**config.mk**
```make
export PLATFORM = asap7
export DESIGN_NAME = mips_bus_arbiter
export DESIGN_NICKNAME = d
export VERILOG_FILES = /design/src/rtl/mips_bus_pkg.sv /design/src/rtl/mips_bus_arbiter.sv
export SDC_FILE = /design/constraint.sdc
export NUM_CORES = 1
export LEC_CHECK = 0
export ABC_AREA = 1
export BUFFER_PORTS_ARGS = -buffer_cell BUFx4_ASAP7_75t_R
export CAP_MARGIN = 10
export CORE_MARGIN = 1
export CORE_UTILIZATION = 34
export CORNER = TC
export DETAILED_ROUTE_END_ITERATION = 16
export GPL_TIMING_DRIVEN = 0
export PLACE_DENSITY_LB_ADDON = 0.1
export SYNTH_ARGS = -nofsm -noshare
export SYNTH_HDL_FRONTEND = slang
export SYNTH_SLANG_ARGS = --single-unit
```
**constraint.sdc**
```tcl
# times in ps, capacitances in fF
create_clock -name clk -period 460 [get_ports clk]
set_input_delay 69 -clock clk [delete_from_list [all_inputs] [get_ports clk]]
set_output_delay 69 -clock clk [all_outputs]
set_load 1 [all_outputs]
```
**src/rtl/mips_bus_pkg.sv**
```systemverilog
// -----------------------------------------------------------------------------
// mips_bus_pkg
// Shared definitions for the MIPS two-master bus arbiter:
//   - default address/data widths
//   - master index constants (M0 = instruction fetch, M1 = data)
//   - arbiter state enum (IDLE, GRANT0, GRANT1)
//   - mips_bus_arb_pick: one-cycle arbitration decision taken in IDLE
// Build option: define MIPS_BUS_ARB_ROUND_ROBIN_EN to resolve simultaneous
// requests round-robin (away from last_grant). Without it, m1 always wins ties.
// -----------------------------------------------------------------------------
package mips_bus_pkg;

    localparam int MIPS_ADDR_W = 32;
    localparam int MIPS_DATA_W = 32;

    // Master indices as stored in last_grant
    localparam logic M0 = 1'b0;
    localparam logic M1 = 1'b1;

`ifdef MIPS_BUS_ARB_ROUND_ROBIN_EN
    localparam logic ARB_RR_EN = 1'b1;
`else
    localparam logic ARB_RR_EN = 1'b0;
`endif

    typedef enum logic [1:0] {
        IDLE   = 2'd0,
        GRANT0 = 2'd1,
        GRANT1 = 2'd2
    } arb_state_t;

    // Next owner chosen from IDLE. On a tie, round-robin hands the bus to the
    // master that did not own it last; fixed priority always favours m1.
    function automatic arb_state_t mips_bus_arb_pick(
        input logic req0,
        input logic req1,
        input logic last_grant
    );
        arb_state_t pick;
        case ({req1, req0})
            2'b01:   pick = GRANT0;
            2'b10:   pick = GRANT1;
            2'b11: begin
                if (ARB_RR_EN && (last_grant == M1)) begin
                    pick = GRANT0;
                end else begin
                    pick = GRANT1;
                end
            end
            default: pick = IDLE;
        endcase
        return pick;
    endfunction

endpackage

```
**src/rtl/mips_bus_arbiter.sv**
```systemverilog
// -----------------------------------------------------------------------------
// mips_bus_arbiter
// Arbitrates an instruction-fetch master (m0) and a data master (m1) onto one
// Avalon-style slave port. A grant is issued one cycle after a request is seen
// in IDLE, held until the transfer completes (owner requesting and slave not
// waiting) or the owner drops its request, and then the bus returns to IDLE.
// Build option: MIPS_BUS_ARB_ROUND_ROBIN_EN (see mips_bus_pkg).
//
// Ports:
//   clk, reset            clock; asynchronous active-low reset
//   m0_* / m1_*           master address/read/write/writedata/byteenable in,
//                         waitrequest/readdata out
//   s_*                   slave address/read/write/writedata/byteenable out,
//                         waitrequest/readdata in
//   grant                 one-hot owner (bit0 = m0, bit1 = m1), 0 when idle
// -----------------------------------------------------------------------------
module mips_bus_arbiter
    import mips_bus_pkg::*;
#(
    parameter int ADDR_W = MIPS_ADDR_W,
    parameter int DATA_W = MIPS_DATA_W
) (
    input  logic                  clk,
    input  logic                  reset,

    input  logic [ADDR_W-1:0]     m0_address,
    input  logic                  m0_read,
    input  logic                  m0_write,
    input  logic [DATA_W-1:0]     m0_writedata,
    input  logic [DATA_W/8-1:0]   m0_byteenable,
    output logic                  m0_waitrequest,
    output logic [DATA_W-1:0]     m0_readdata,

    input  logic [ADDR_W-1:0]     m1_address,
    input  logic                  m1_read,
    input  logic                  m1_write,
    input  logic [DATA_W-1:0]     m1_writedata,
    input  logic [DATA_W/8-1:0]   m1_byteenable,
    output logic                  m1_waitrequest,
    output logic [DATA_W-1:0]     m1_readdata,

    output logic [ADDR_W-1:0]     s_address,
    output logic                  s_read,
    output logic                  s_write,
    output logic [DATA_W-1:0]     s_writedata,
    output logic [DATA_W/8-1:0]   s_byteenable,
    input  logic                  s_waitrequest,
    input  logic [DATA_W-1:0]     s_readdata,

    output logic [1:0]            grant
);

    arb_state_t state_r;
    arb_state_t state_next_s;
    logic       last_grant_r;
    logic       last_grant_next_s;
    logic       req0_s;
    logic       req1_s;

    assign req0_s = m0_read | m0_write;
    assign req1_s = m1_read | m1_write;

    // Read data is broadcast; only the granted master sees waitrequest low.
    assign m0_readdata = s_readdata;
    assign m1_readdata = s_readdata;

    // State and last-owner registers; reset abandons any transfer at once.
    always_ff @(posedge clk or negedge reset) begin
        if (!reset) begin
            state_r      <= IDLE;
            last_grant_r <= M1;
        end else begin
            state_r      <= state_next_s;
            last_grant_r <= last_grant_next_s;
        end
    end

    // Next-state logic: every grant ends in IDLE on completion or abort.
    always_comb begin
        state_next_s      = state_r;
        last_grant_next_s = last_grant_r;
        case (state_r)
            IDLE: begin
                state_next_s = mips_bus_arb_pick(req0_s, req1_s, last_grant_r);
            end
            GRANT0: begin
                if (!req0_s || !s_waitrequest) begin
                    state_next_s      = IDLE;
                    last_grant_next_s = M0;
                end else begin
                    state_next_s      = GRANT0;
                end
            end
            GRANT1: begin
                if (!req1_s || !s_waitrequest) begin
                    state_next_s      = IDLE;
                    last_grant_next_s = M1;
                end else begin
                    state_next_s      = GRANT1;
                end
            end
            default: begin
                state_next_s = IDLE;
            end
        endcase
    end

    // Output mux: slave signals follow the owner combinationally; read+write
    // together from one master is issued as a write only.
    always_comb begin
        s_address      = {ADDR_W{1'b0}};
        s_read         = 1'b0;
        s_write        = 1'b0;
        s_writedata    = {DATA_W{1'b0}};
        s_byteenable   = {(DATA_W/8){1'b0}};
        grant          = 2'b00;
        m0_waitrequest = 1'b1;
        m1_waitrequest = 1'b1;
        case (state_r)
            GRANT0: begin
                s_address      = m0_address;
                s_read         = m0_read & ~m0_write;
                s_write        = m0_write;
                s_writedata    = m0_writedata;
                s_byteenable   = m0_byteenable;
                grant          = 2'b01;
                m0_waitrequest = s_waitrequest;
            end
            GRANT1: begin
                s_address      = m1_address;
                s_read         = m1_read & ~m1_write;
                s_write        = m1_write;
                s_writedata    = m1_writedata;
                s_byteenable   = m1_byteenable;
                grant          = 2'b10;
                m1_waitrequest = s_waitrequest;
            end
            default: begin
                grant = 2'b00;
            end
        endcase
    end

endmodule

```
==> flow_summary_export.csv, run 1 <==
group,metric,value,unit
final_layout,top_register,"state_r",
die,fp.coreArea,71.86,sq um
synth,synth_top_area_share,40.16,%
synth,synth_top_area_cell,"OAI22x1",
outcome,status,"complete, no violations",
die,io_pins,313,
global_routing,grt_pass1_wl,1.732,mm
worst_setup_path,cp_slowest_stage_delay,72,ps
drt,m4_length,248,um
synth,syn_avg_cell_area,0.08278,sq um
drt,ant_nets,0,
place,gp_congestion,0.5705,
worst_setup_path,cp.depth,5,
clock_tree,cts_max_level,1,
final_layout,mostFrequentLayoutCells,"BUFx4 (280), INVx1 (143), OAI22x1 (70), BUFx2 (67), BUFx6f (15)",
sta,relSlewSlack,81.12,%
final_layout,drive_gt1_share,61.93,%
global_routing,grt_pass1_vias,3574,
drt,viasPerCell,5.412,
worst_setup_path,critical-path-slowest-cell,"DFFASRHQNx1",
global_routing,grt_max_degree,11,
sta,fmax,3090,MHz
worst_setup_path,ff2ff_path_depth,3,
clock_tree,worstSkewPairLatency,33,ps
drt,drt-m2-wl,302,um
drt,drt_iter0_drc,27,
place,portBuffers,280,
die,die_y,10.65,um
sta,tns,0,ps
synth,syn_area,25.41,sq um
clock_tree,clockRootBuffer,"BUFx2",
die,die_area,113.3,sq um
sta,skew,0.9913,ps
drt,routedWlPerCell,1.822,um
clock_tree,cts_resized,0,
die,die_x,10.65,um
synth,ys_ff_latch,2,
worst_setup_path,start_kind,"flip-flop",
min_path,worst_hold_path_type,"in2async",
sta,setup_violations,0,
sta,drv_slew,0,
power_and_ir_drop,peakVddDrop,0.0009821,V
die,num_rows,31,
final_layout,mostFrequentLayoutCell,"BUFx4",
synth,ys_types,15,
clock_tree,ctsHoldBuffers,0,
power_and_ir_drop,p_leak,55.96,nW
worst_setup_path,required,391,ps
final_layout,finish.utilization,78.01,%
sta,final.period_utilization,70.34,%
worst_setup_path,cp_cell_sequence,"INVx1 -> NAND2x2 -> BUFx6f -> OAI22x1 -> BUFx4",
final_layout,finalNetCount,768,
sta,rsz0062_at_grt,"no",
worst_setup_path,cp_max_fo,10,
drt,first_pass_iters,3,
sta,hold_slack,30.98,ps
drt,route.detailed.drc,0,
clock_tree,cts.sinks,2,
final_layout,num_antenna_cells,0,
global_routing,overflow,0,
worst_setup_path,cp_num_buf_inv,3,
drt,top_layer,"M5",
clock_tree,numCtsBuffers,3,
final_layout,nFillCells,419,
place,place_hpwl,1.122,mm
synth,seq_area_frac_synth,2.983,%
worst_setup_path,worstSetupPathType,"reg2out",
clock_tree,clockBufferDepth,2,
worst_setup_path,cp.arrival,255,ps
die,start_util,35.36,%
sta,hold_viol,0,
sta,period_needed,323.6,ps
sta,worst_slew_pin_slew,60.43,ps
global_routing,grt_usage,12.22,%
clock_tree,cts_tree,"built",
clock_tree,cts_setup_buffers,0,
drt,drt-total-wl,1.190,mm
final_layout,largest_register_ffs,2,
synth,yosysWarnings,1,
worst_setup_path,crit_path_end_kind,"output pin",
drt,m3RoutedLength,473,um
drt,vias,3534,
clock_tree,path_clk_slew,7,ps
run,max_cap_viol_count,0,
synth,syn_inst,307,
synth,ys_top_cells_by_area,"OAI22x1 (40%), INVx1 (25%), BUFx2 (18%)",
final_layout,syn2layout_area_growth,120.6,%
worst_setup_path,cp_top_family,"buffers and inverters",
final_layout,top_regs,"state_r (2)",
power_and_ir_drop,power-per-cell-area,3459,nW/um^2
-- layout make-up --
| cell class | count | area [sq um] | area share (%) |
|---|---|---|---|
| Multi-Input combinational cell | 82 | 11.50 | 20.52 |
| Tap cell | 62 | 1.808 | 3.225 |
| Timing Repair Buffer | 280 | 28.58 | 50.98 |
| Inverter | 143 | 6.255 | 11.16 |
| Sequential cell | 2 | 0.7582 | 1.352 |
| Clock buffer | 3 | 0.2187 | 0.3901 |
| Buffer | 79 | 6.853 | 12.22 |
| Tie cell | 2 | 0.08748 | 0.1560 |
-- report_power, final --
group	internal, mW	total, mW	leakage (nW)	switching (mW)
sequential	0.00471	0.00526	0.331	0.000546
clock	0.00650	0.00939	0.205	0.00289
combinational	0.112	0.179	55.4	0.0676
total	0.123	0.194	56.0	0.0710
-- cell families (layout without fill, tap and decap cells) --
logic type / after synthesis / in the layout / synth area share (%)
flops: 2 / 2 / 2.983
simple gates: 10 / 10 / 4.188
other cells: 1 / 2 / 0.1721
compound gates: 72 / 72 / 41.08
buf+inv: 222 / 505 / 51.58
-- worst reg2reg max path, delay by kind of cell (launching register included) --
family                 cells  stage delay [ps]
AO/OA/AOI/OAI              1               26
buffers and inverters      1               31
flip-flops                 1               70
AND/OR/NAND/NOR            1               25
-- cell usage after synthesis (all sizes together) --
| cell type | n |
|---|---|
| TIEHI | 1 |
| OAI21 | 1 |
| AND2 | 1 |
| DFFASRHQN | 2 |
| NAND2 | 5 |
| BUF | 79 |
| OAI22 | 70 |
| INV | 143 |
| OR2 | 1 |
| NOR2 | 1 |
| AOI21 | 1 |
| NOR3 | 1 |
| OR3 | 1 |
-- layer usage --
| layer | up-vias | global-route usage [%] |
|---|---|---|
| M1 | 1408 | - |
| M2 | 1568 | 19.32 |
| M3 | 382 | 22.74 |
| M4 | 176 | 10.89 |
| M5 | 0 | 7.764 |
| M6 | 0 | 0 |
| M7 | - | 0 |
-- worst paths after layout --
| check | start | endpoint | slack [ps] |
|---|---|---|---|
| setup reg to reg | state_r[0]$_DFF_PN0_ | state_r[1]$_DFF_PN0_ | 290 |
| hold reg to reg | state_r[1]$_DFF_PN0_ | state_r[0]$_DFF_PN0_ | 86 |
| setup / recovery | state_r[0]$_DFF_PN0_ | s_address[13] | 136 |
| max in group asynchronous | reset | state_r[1]$_DFF_PN0_ | 416 |
| min in group clk | m0_write | state_r[0]$_DFF_PN0_ | 73 |
| hold / removal | reset | state_r[0]$_DFF_PN0_ | 31 |
-- per-stage QoR --
| stage | instance area (sq um) | total power [mW] | instances | setup WS [ps] |
|---|---|---|---|---|
| 2_1_floorplan | 25.46 | 0.08678 | 308 | 212.6 |
| 3_3_place_gp | 55.84 | 0.1843 | 650 | 174.5 |
| 3_5_place_dp | 55.84 | 0.1858 | 650 | 175.1 |
| 4_1_cts | 56.06 | 0.1957 | 653 | 138.3 |
| 5_1_grt | 56.06 | 0.2019 | 653 | 127.9 |
| 6_report | 56.06 | 0.1939 | 653 | 136.4 |
No activity file was read; power rests on OpenSTA's default activity.
==> inputs of run 2 (changes only) <==
--- a/config.mk
+++ b/config.mk
@@ -9,7 +9,7 @@
 export BUFFER_PORTS_ARGS = -buffer_cell BUFx4_ASAP7_75t_R
 export CAP_MARGIN = 10
 export CORE_MARGIN = 1
-export CORE_UTILIZATION = 34
+export CORE_UTILIZATION = 29
 export CORNER = TC
 export DETAILED_ROUTE_END_ITERATION = 16
 export GPL_TIMING_DRIVEN = 0
==> constraint.sdc (replaced) <==
# times in ps, capacitances in fF
create_clock -name clk -period 280 [get_ports clk]
set_input_delay 42 -clock clk [delete_from_list [all_inputs] [get_ports clk]]
set_output_delay 42 -clock clk [all_outputs]
set_load 1 [all_outputs]
==> flow_summary_export.csv, run 2 (same netlist as run 1, synthesis figures left out) <==
group,metric,value,unit
outcome,status,"complete, no violations",
drt,route.detailed.drc,0,
global_routing,overflow,0,
sta,final.setup.worst_slack,5.884,ps
place,post-place-cells,656,
clock_tree,worstSkewPairLatency,32,ps
final_layout,top_regs,"state_r (2)",
drt,drt_iter0_drc,58,
drt,routedWlPerCell,1.685,um
power_and_ir_drop,p_leak,58.40,nW
worst_setup_path,critical-path-slowest-cell,"DFFASRHQNx1",
worst_setup_path,ff2ff_path_depth,4,
die,die_x,11.36,um
worst_setup_path,cp_cell_sequence,"INVx2 -> NAND2x2 -> BUFx6f -> BUFx6f -> OAI22x1 -> BUFx4",
worst_setup_path,crit_path_end_kind,"output pin",
place,gp_congestion,0.5751,
place,place_area,56.02,sq um
power_and_ir_drop,p_comb_share,92.9,%
place,place_hpwl,1.050,mm
power_and_ir_drop,seqPwrFrac,2.6,%
final_layout,mostFrequentLayoutCell,"BUFx4",
worst_setup_path,cp_slowest_stage_delay,71,ps
drt,vias,3410,
final_layout,syn2layout_area_growth,126.9,%
die,fp.coreArea,85.26,sq um
worst_setup_path,worstSetupPathType,"reg2out",
worst_setup_path,r2r_setup_slack,108,ps
worst_setup_path,cp.arrival,232,ps
sta,setup_violations,0,
sta,final.period_utilization,97.90,%
power_and_ir_drop,power_frac_clock,4.5,%
drt,first_pass_iters,2,
power_and_ir_drop,power-per-cell-area,5779,nW/um^2
clock_tree,numCtsBuffers,3,
die,start_util,29.81,%
drt,drt-total-wl,1.127,mm
die,io_pins,313,
clock_tree,cts.sinks,2,
final_layout,nFillCells,532,
clock_tree,ctsHoldBuffers,0,
final_layout,drive_gt1_share,62.90,%
global_routing,grt_pass1_vias,3595,
worst_setup_path,cp_max_fo,10,
worst_setup_path,start_kind,"flip-flop",
clock_tree,cts_max_level,1,
final_layout,top_register,"state_r",
sta,worst_slew_pin_slew,50.74,ps
power_and_ir_drop,p_sw,118.4,uW
die,die_y,11.36,um
worst_setup_path,cp-endpoint,"s_address[9]",
die,die_area,129.1,sq um
final_layout,stdcell_count,669,
global_routing,grt_pass1_wl,1.672,mm
final_layout,mostFrequentLayoutCells,"BUFx4 (280), INVx1 (141), OAI22x1 (70), BUFx2 (69), BUFx6f (15)",
power_and_ir_drop,power.internal,214.8,uW
worst_setup_path,r2r-start,"state_r[0]$_DFF_PN0_",
drt,viasPerCell,5.097,
sta,skew,1.063,ps
sta,period_needed,274.1,ps
sta,hold_viol,0,
place,dp_slack,20.37,ps
sta,tns,0,ps
die,num_rows,34,
clock_tree,clockRootBuffer,"BUFx2",
clock_tree,path_clk_slew,7,ps
run,max_cap_viol_count,0,
final_layout,finalInstanceArea,57.66,sq um
final_layout,largest_register_ffs,2,
worst_setup_path,crit_start,"state_r[0]$_DFF_PN0_",
place,portBuffers,280,
sta,drv_slew,0,
min_path,worst_hold_path_type,"in2async",
drt,ant_nets,0,
clock_tree,clockBufferDepth,2,
power_and_ir_drop,peakVddDrop,0.001421,V
final_layout,finalNetCount,778,
sta,rsz0062_at_grt,"yes",
worst_setup_path,r2r_end,"state_r[1]$_DFF_PN0_",
clock_tree,cts_tree,"built",
global_routing,grt_usage,10.14,%
global_routing,grt_max_degree,11,
sta,fmax,3648,MHz
worst_setup_path,path_common_cell,"BUFx6f",
power_and_ir_drop,p_sw_share,35.53,%
sta,hold_slack,5.088,ps
sta,relSlewSlack,84.14,%
final_layout,num_antenna_cells,0,
worst_setup_path,required,238,ps
run 2: worst max-delay path, delay by kind of cell, from the launching register on:
kind                   cells  cell delay [ps]
AO/OA/AOI/OAI              1               14
buffers and inverters      4               92
flip-flops                 1               71
AND/OR/NAND/NOR            1               19
run 2: layout make-up:
type / count / area [sq um] / share of cell area [%]
inverters: 143 / 6.284 / 10.90
multi-input cells: 82 / 11.50 / 19.95
flip-flops and latches: 2 / 0.7582 / 1.315
repair buffers: 290 / 29.63 / 51.38
plain buffers: 79 / 7.203 / 12.49
well taps: 68 / 1.983 / 3.439
tie cells: 2 / 0.08748 / 0.1517
clock buffers: 3 / 0.2187 / 0.3793
run 2: metrics by stage:
step | total power, mW | utilization (%)
detailed placement | 0.3050 | 65.70
finish | 0.3332 | 67.63
global route | 0.3483 | 67.63
global placement | 0.3034 | 65.70
floorplan | 0.1426 | -
CTS | 0.3289 | 66.96
run 2: power groups by stage:
stage	combinational, mW	sequential (mW)	clock [mW]
after floorplan	0.134	0.00866	0
after global placement	0.295	0.00873	0
after detailed placement	0.296	0.00876	0
after CTS	0.305	0.00871	0.0151
after global routing	0.324	0.00880	0.0155
final	0.310	0.00869	0.0149
run 2: worst min-delay path by stage:
stage | end | slack, ps
2_1_floorplan | state_r[0]$_DFF_PN0_ | 21
3_3_place_gp | state_r[1]$_DFF_PN0_ | 39
3_5_place_dp | state_r[0]$_DFF_PN0_ | 40
4_1_cts | state_r[0]$_DFF_PN0_ | 5
5_1_grt | state_r[0]$_DFF_PN0_ | 4
6_report | state_r[0]$_DFF_PN0_ | 5
run 2: repair_timing:
item / 4_1_cts / 5_1_grt
gates cloned: 2 / 0
pin swaps: 1 / 0
resized for setup: 1 / 5
setup buffers: 6 / 2
setup endpoints to repair: 70 / 69
run 2: per-layer routing:
metal  GRT usage, %  wire (um)
M2            17.73        304
M3            18.32        433
M4            7.729        221
M5            6.623        168
M6                0          0
M7                0          0
==> inputs of run 3 (changes only) <==
--- a/config.mk
+++ b/config.mk
@@ -11,6 +11,7 @@
 export CORE_MARGIN = 1
 export CORE_UTILIZATION = 29
 export CORNER = TC
+export CTS_BUF_LIST = BUFx4_ASAP7_75t_R
 export DETAILED_ROUTE_END_ITERATION = 16
 export GPL_TIMING_DRIVEN = 0
 export PLACE_DENSITY_LB_ADDON = 0.1
==> flow_summary_export.csv, run 3 (same netlist as run 1, synthesis figures left out) <==
group,metric,value,unit
global_routing,grt_pass1_wl,1.727,mm
worst_setup_path,required,238,ps
clock_tree,cts.sinks,2,
sta,rsz0062_at_grt,"yes",
final_layout,drive_gt1_share,63.65,%
place,gp_congestion,0.5751,
worst_setup_path,cp_max_fo,8,
clock_tree,clockBufferDepth,2,
worst_setup_path,start_kind,"flip-flop",
drt,top_layer,"M5",
worst_setup_path,worstSetupPathType,"reg2out",
drt,first_pass_iters,3,
final_layout,multi_input_area,11.80,sq um
sta,setup_violations,13,
worst_setup_path,crit_path_end_kind,"output pin",
clock_tree,numCtsBuffers,3,
outcome,status,"finished, violations left",
drt,m4_length,226,um
die,die_y,11.36,um
clock_tree,clockRootBuffer,"BUFx4",
global_routing,grt_pass1_vias,3654,
clock_tree,cts_max_level,1,
final_layout,syn2layout_area_growth,137.3,%
die,num_rows,34,
sta,drv_slew,0,
global_routing,grt_max_degree,11,
sta,worst_slew_pin_slew,42.78,ps
drt,ant_nets,0,
final_layout,final-seq-area,0.7582,sq um
sta,relSlewSlack,86.63,%
final_layout,num_antenna_cells,0,
clock_tree,worstSkewPairLatency,43,ps
final_layout,finish.utilization,70.74,%
drt,drt_iter0_drc,32,
final_layout,largest_register_ffs,2,
clock_tree,path_clk_slew,9,ps
final_layout,mostFrequentLayoutCell,"BUFx4",
final_layout,nFillCells,518,
worst_setup_path,crit_start,"state_r[1]$_DFF_PN0_",
min_path,worst_hold_path_type,"in2async",
final_layout,mostFrequentLayoutCells,"BUFx4 (226), INVx1 (139), OAI22x1 (70), BUFx2 (66), BUFx4f (57)",
drt,route.detailed.drc,0,
drt,m3RoutedLength,462,um
worst_setup_path,r2r-start,"state_r[1]$_DFF_PN0_",
drt,drt-total-wl,1.179,mm
run,max_cap_viol_count,0,
sta,period_needed,281.1,ps
sta,final.period_utilization,100.4,%
drt,routedWlPerCell,1.744,um
place,portBuffers,280,
sta,final.setup.worst_slack,-1.144,ps
global_routing,overflow,0,
final_layout,top_register,"state_r",
die,io_pins,313,
final_layout,top_regs,"state_r (2)",
final_layout,finalNetCount,785,
worst_setup_path,cp.arrival,239,ps
drt,drt-m2-wl,325,um
sta,fmax,3557,MHz
die,fp.coreArea,85.26,sq um
die,start_util,29.81,%
place,dp_slack,20.37,ps
drt,viasPerCell,5.145,
power_and_ir_drop,peakVddDrop,0.001460,V
drt,vias,3478,
outcome,violations,"setup timing",
die,die_x,11.36,um
place,place_hpwl,1.050,mm
power_and_ir_drop,p_leak,62.58,nW
sta,hold_viol,0,
power_and_ir_drop,power-per-cell-area,6179,nW/um^2
sta,skew,0.5552,ps
global_routing,grt_usage,10.51,%
clock_tree,cts_tree,"built",
die,die_area,129.1,sq um
## run 3: per-layer routing
| layer | vias to the layer above | GRT usage [%] |
|---|---|---|
| M1 | 1444 | - |
| M2 | 1525 | 18.82 |
| M3 | 341 | 19.03 |
| M4 | 168 | 7.697 |
| M5 | 0 | 6.623 |
| M6 | 0 | 0 |
| M7 | - | 0 |
## run 3: what timing repair did
action / 4_1_cts / 5_1_grt
hold buffers: 1 / 0
pin swaps: 2 / 27
setup buffers: 5 / 1
cloned: 8 / 2
endpoints found under the setup margin: 71 / 66
hold endpoints to repair: 2 / 0
gates resized for setup: 27 / 63
## run 3: worst max-delay path, stage by stage, from the launching register on
cell,delay (ps)
DFFASRHQNx1,58
BUFx6f,23
INVx2,14
NAND2x2,15
BUFx12f,25
BUFx12f,22
OAI22x1,14
BUFx4f,20
## run 3: through the flow
step | power, mW | hold slack [ps] | instances | setup TNS (ps) | instance area (sq um)
after detailed placement | 0.3050 | 39.65 | 656 | 0 | 56.02
after global routing | 0.3876 | 10.30 | 676 | -338.8 | 60.32
final | 0.3727 | 9.934 | 676 | -4.532 | 60.32
after floorplan | 0.1426 | 20.84 | 308 | 0 | 25.46
after global placement | 0.3034 | 39.42 | 656 | 0 | 56.02
after CTS | 0.3506 | 9.660 | 673 | -109.4 | 58.22
## run 3: final timing paths
| kind | to | slack [ps] | depth (start not counted) |
|---|---|---|---|
| worst max register to register | state_r[1]$_DFF_PN0_ | 106 | 5 |
| max in group asynchronous | state_r[1]$_DFF_PN0_ | 258 | 2 |
| min in group clk | state_r[0]$_DFF_PN0_ | 38 | 3 |
| worst min-delay path | state_r[0]$_DFF_PN0_ | 10 | 2 |
| worst min register to register | state_r[0]$_DFF_PN0_ | 94 | 3 |
| worst max-delay path | s_writedata[16] | -1 | 7 |
## run 3: power breakdown
| part | total (mW) | internal (mW) | switching, mW |
|---|---|---|---|
| Combinational | 0.341 | 0.214 | 0.127 |
| Sequential | 0.00845 | 0.00772 | 0.000736 |
| Clock | 0.0231 | 0.0189 | 0.00423 |
## run 3: area by class of cell
class / instances / area share (%)
tap: 68 / 3.287
sequential: 2 / 1.257
multi-input combinational: 84 / 19.56
timing repair buffer: 295 / 52.62
clock buffer: 3 / 0.5076
inverter: 143 / 10.49
tie: 2 / 0.1450
buffer: 79 / 12.13
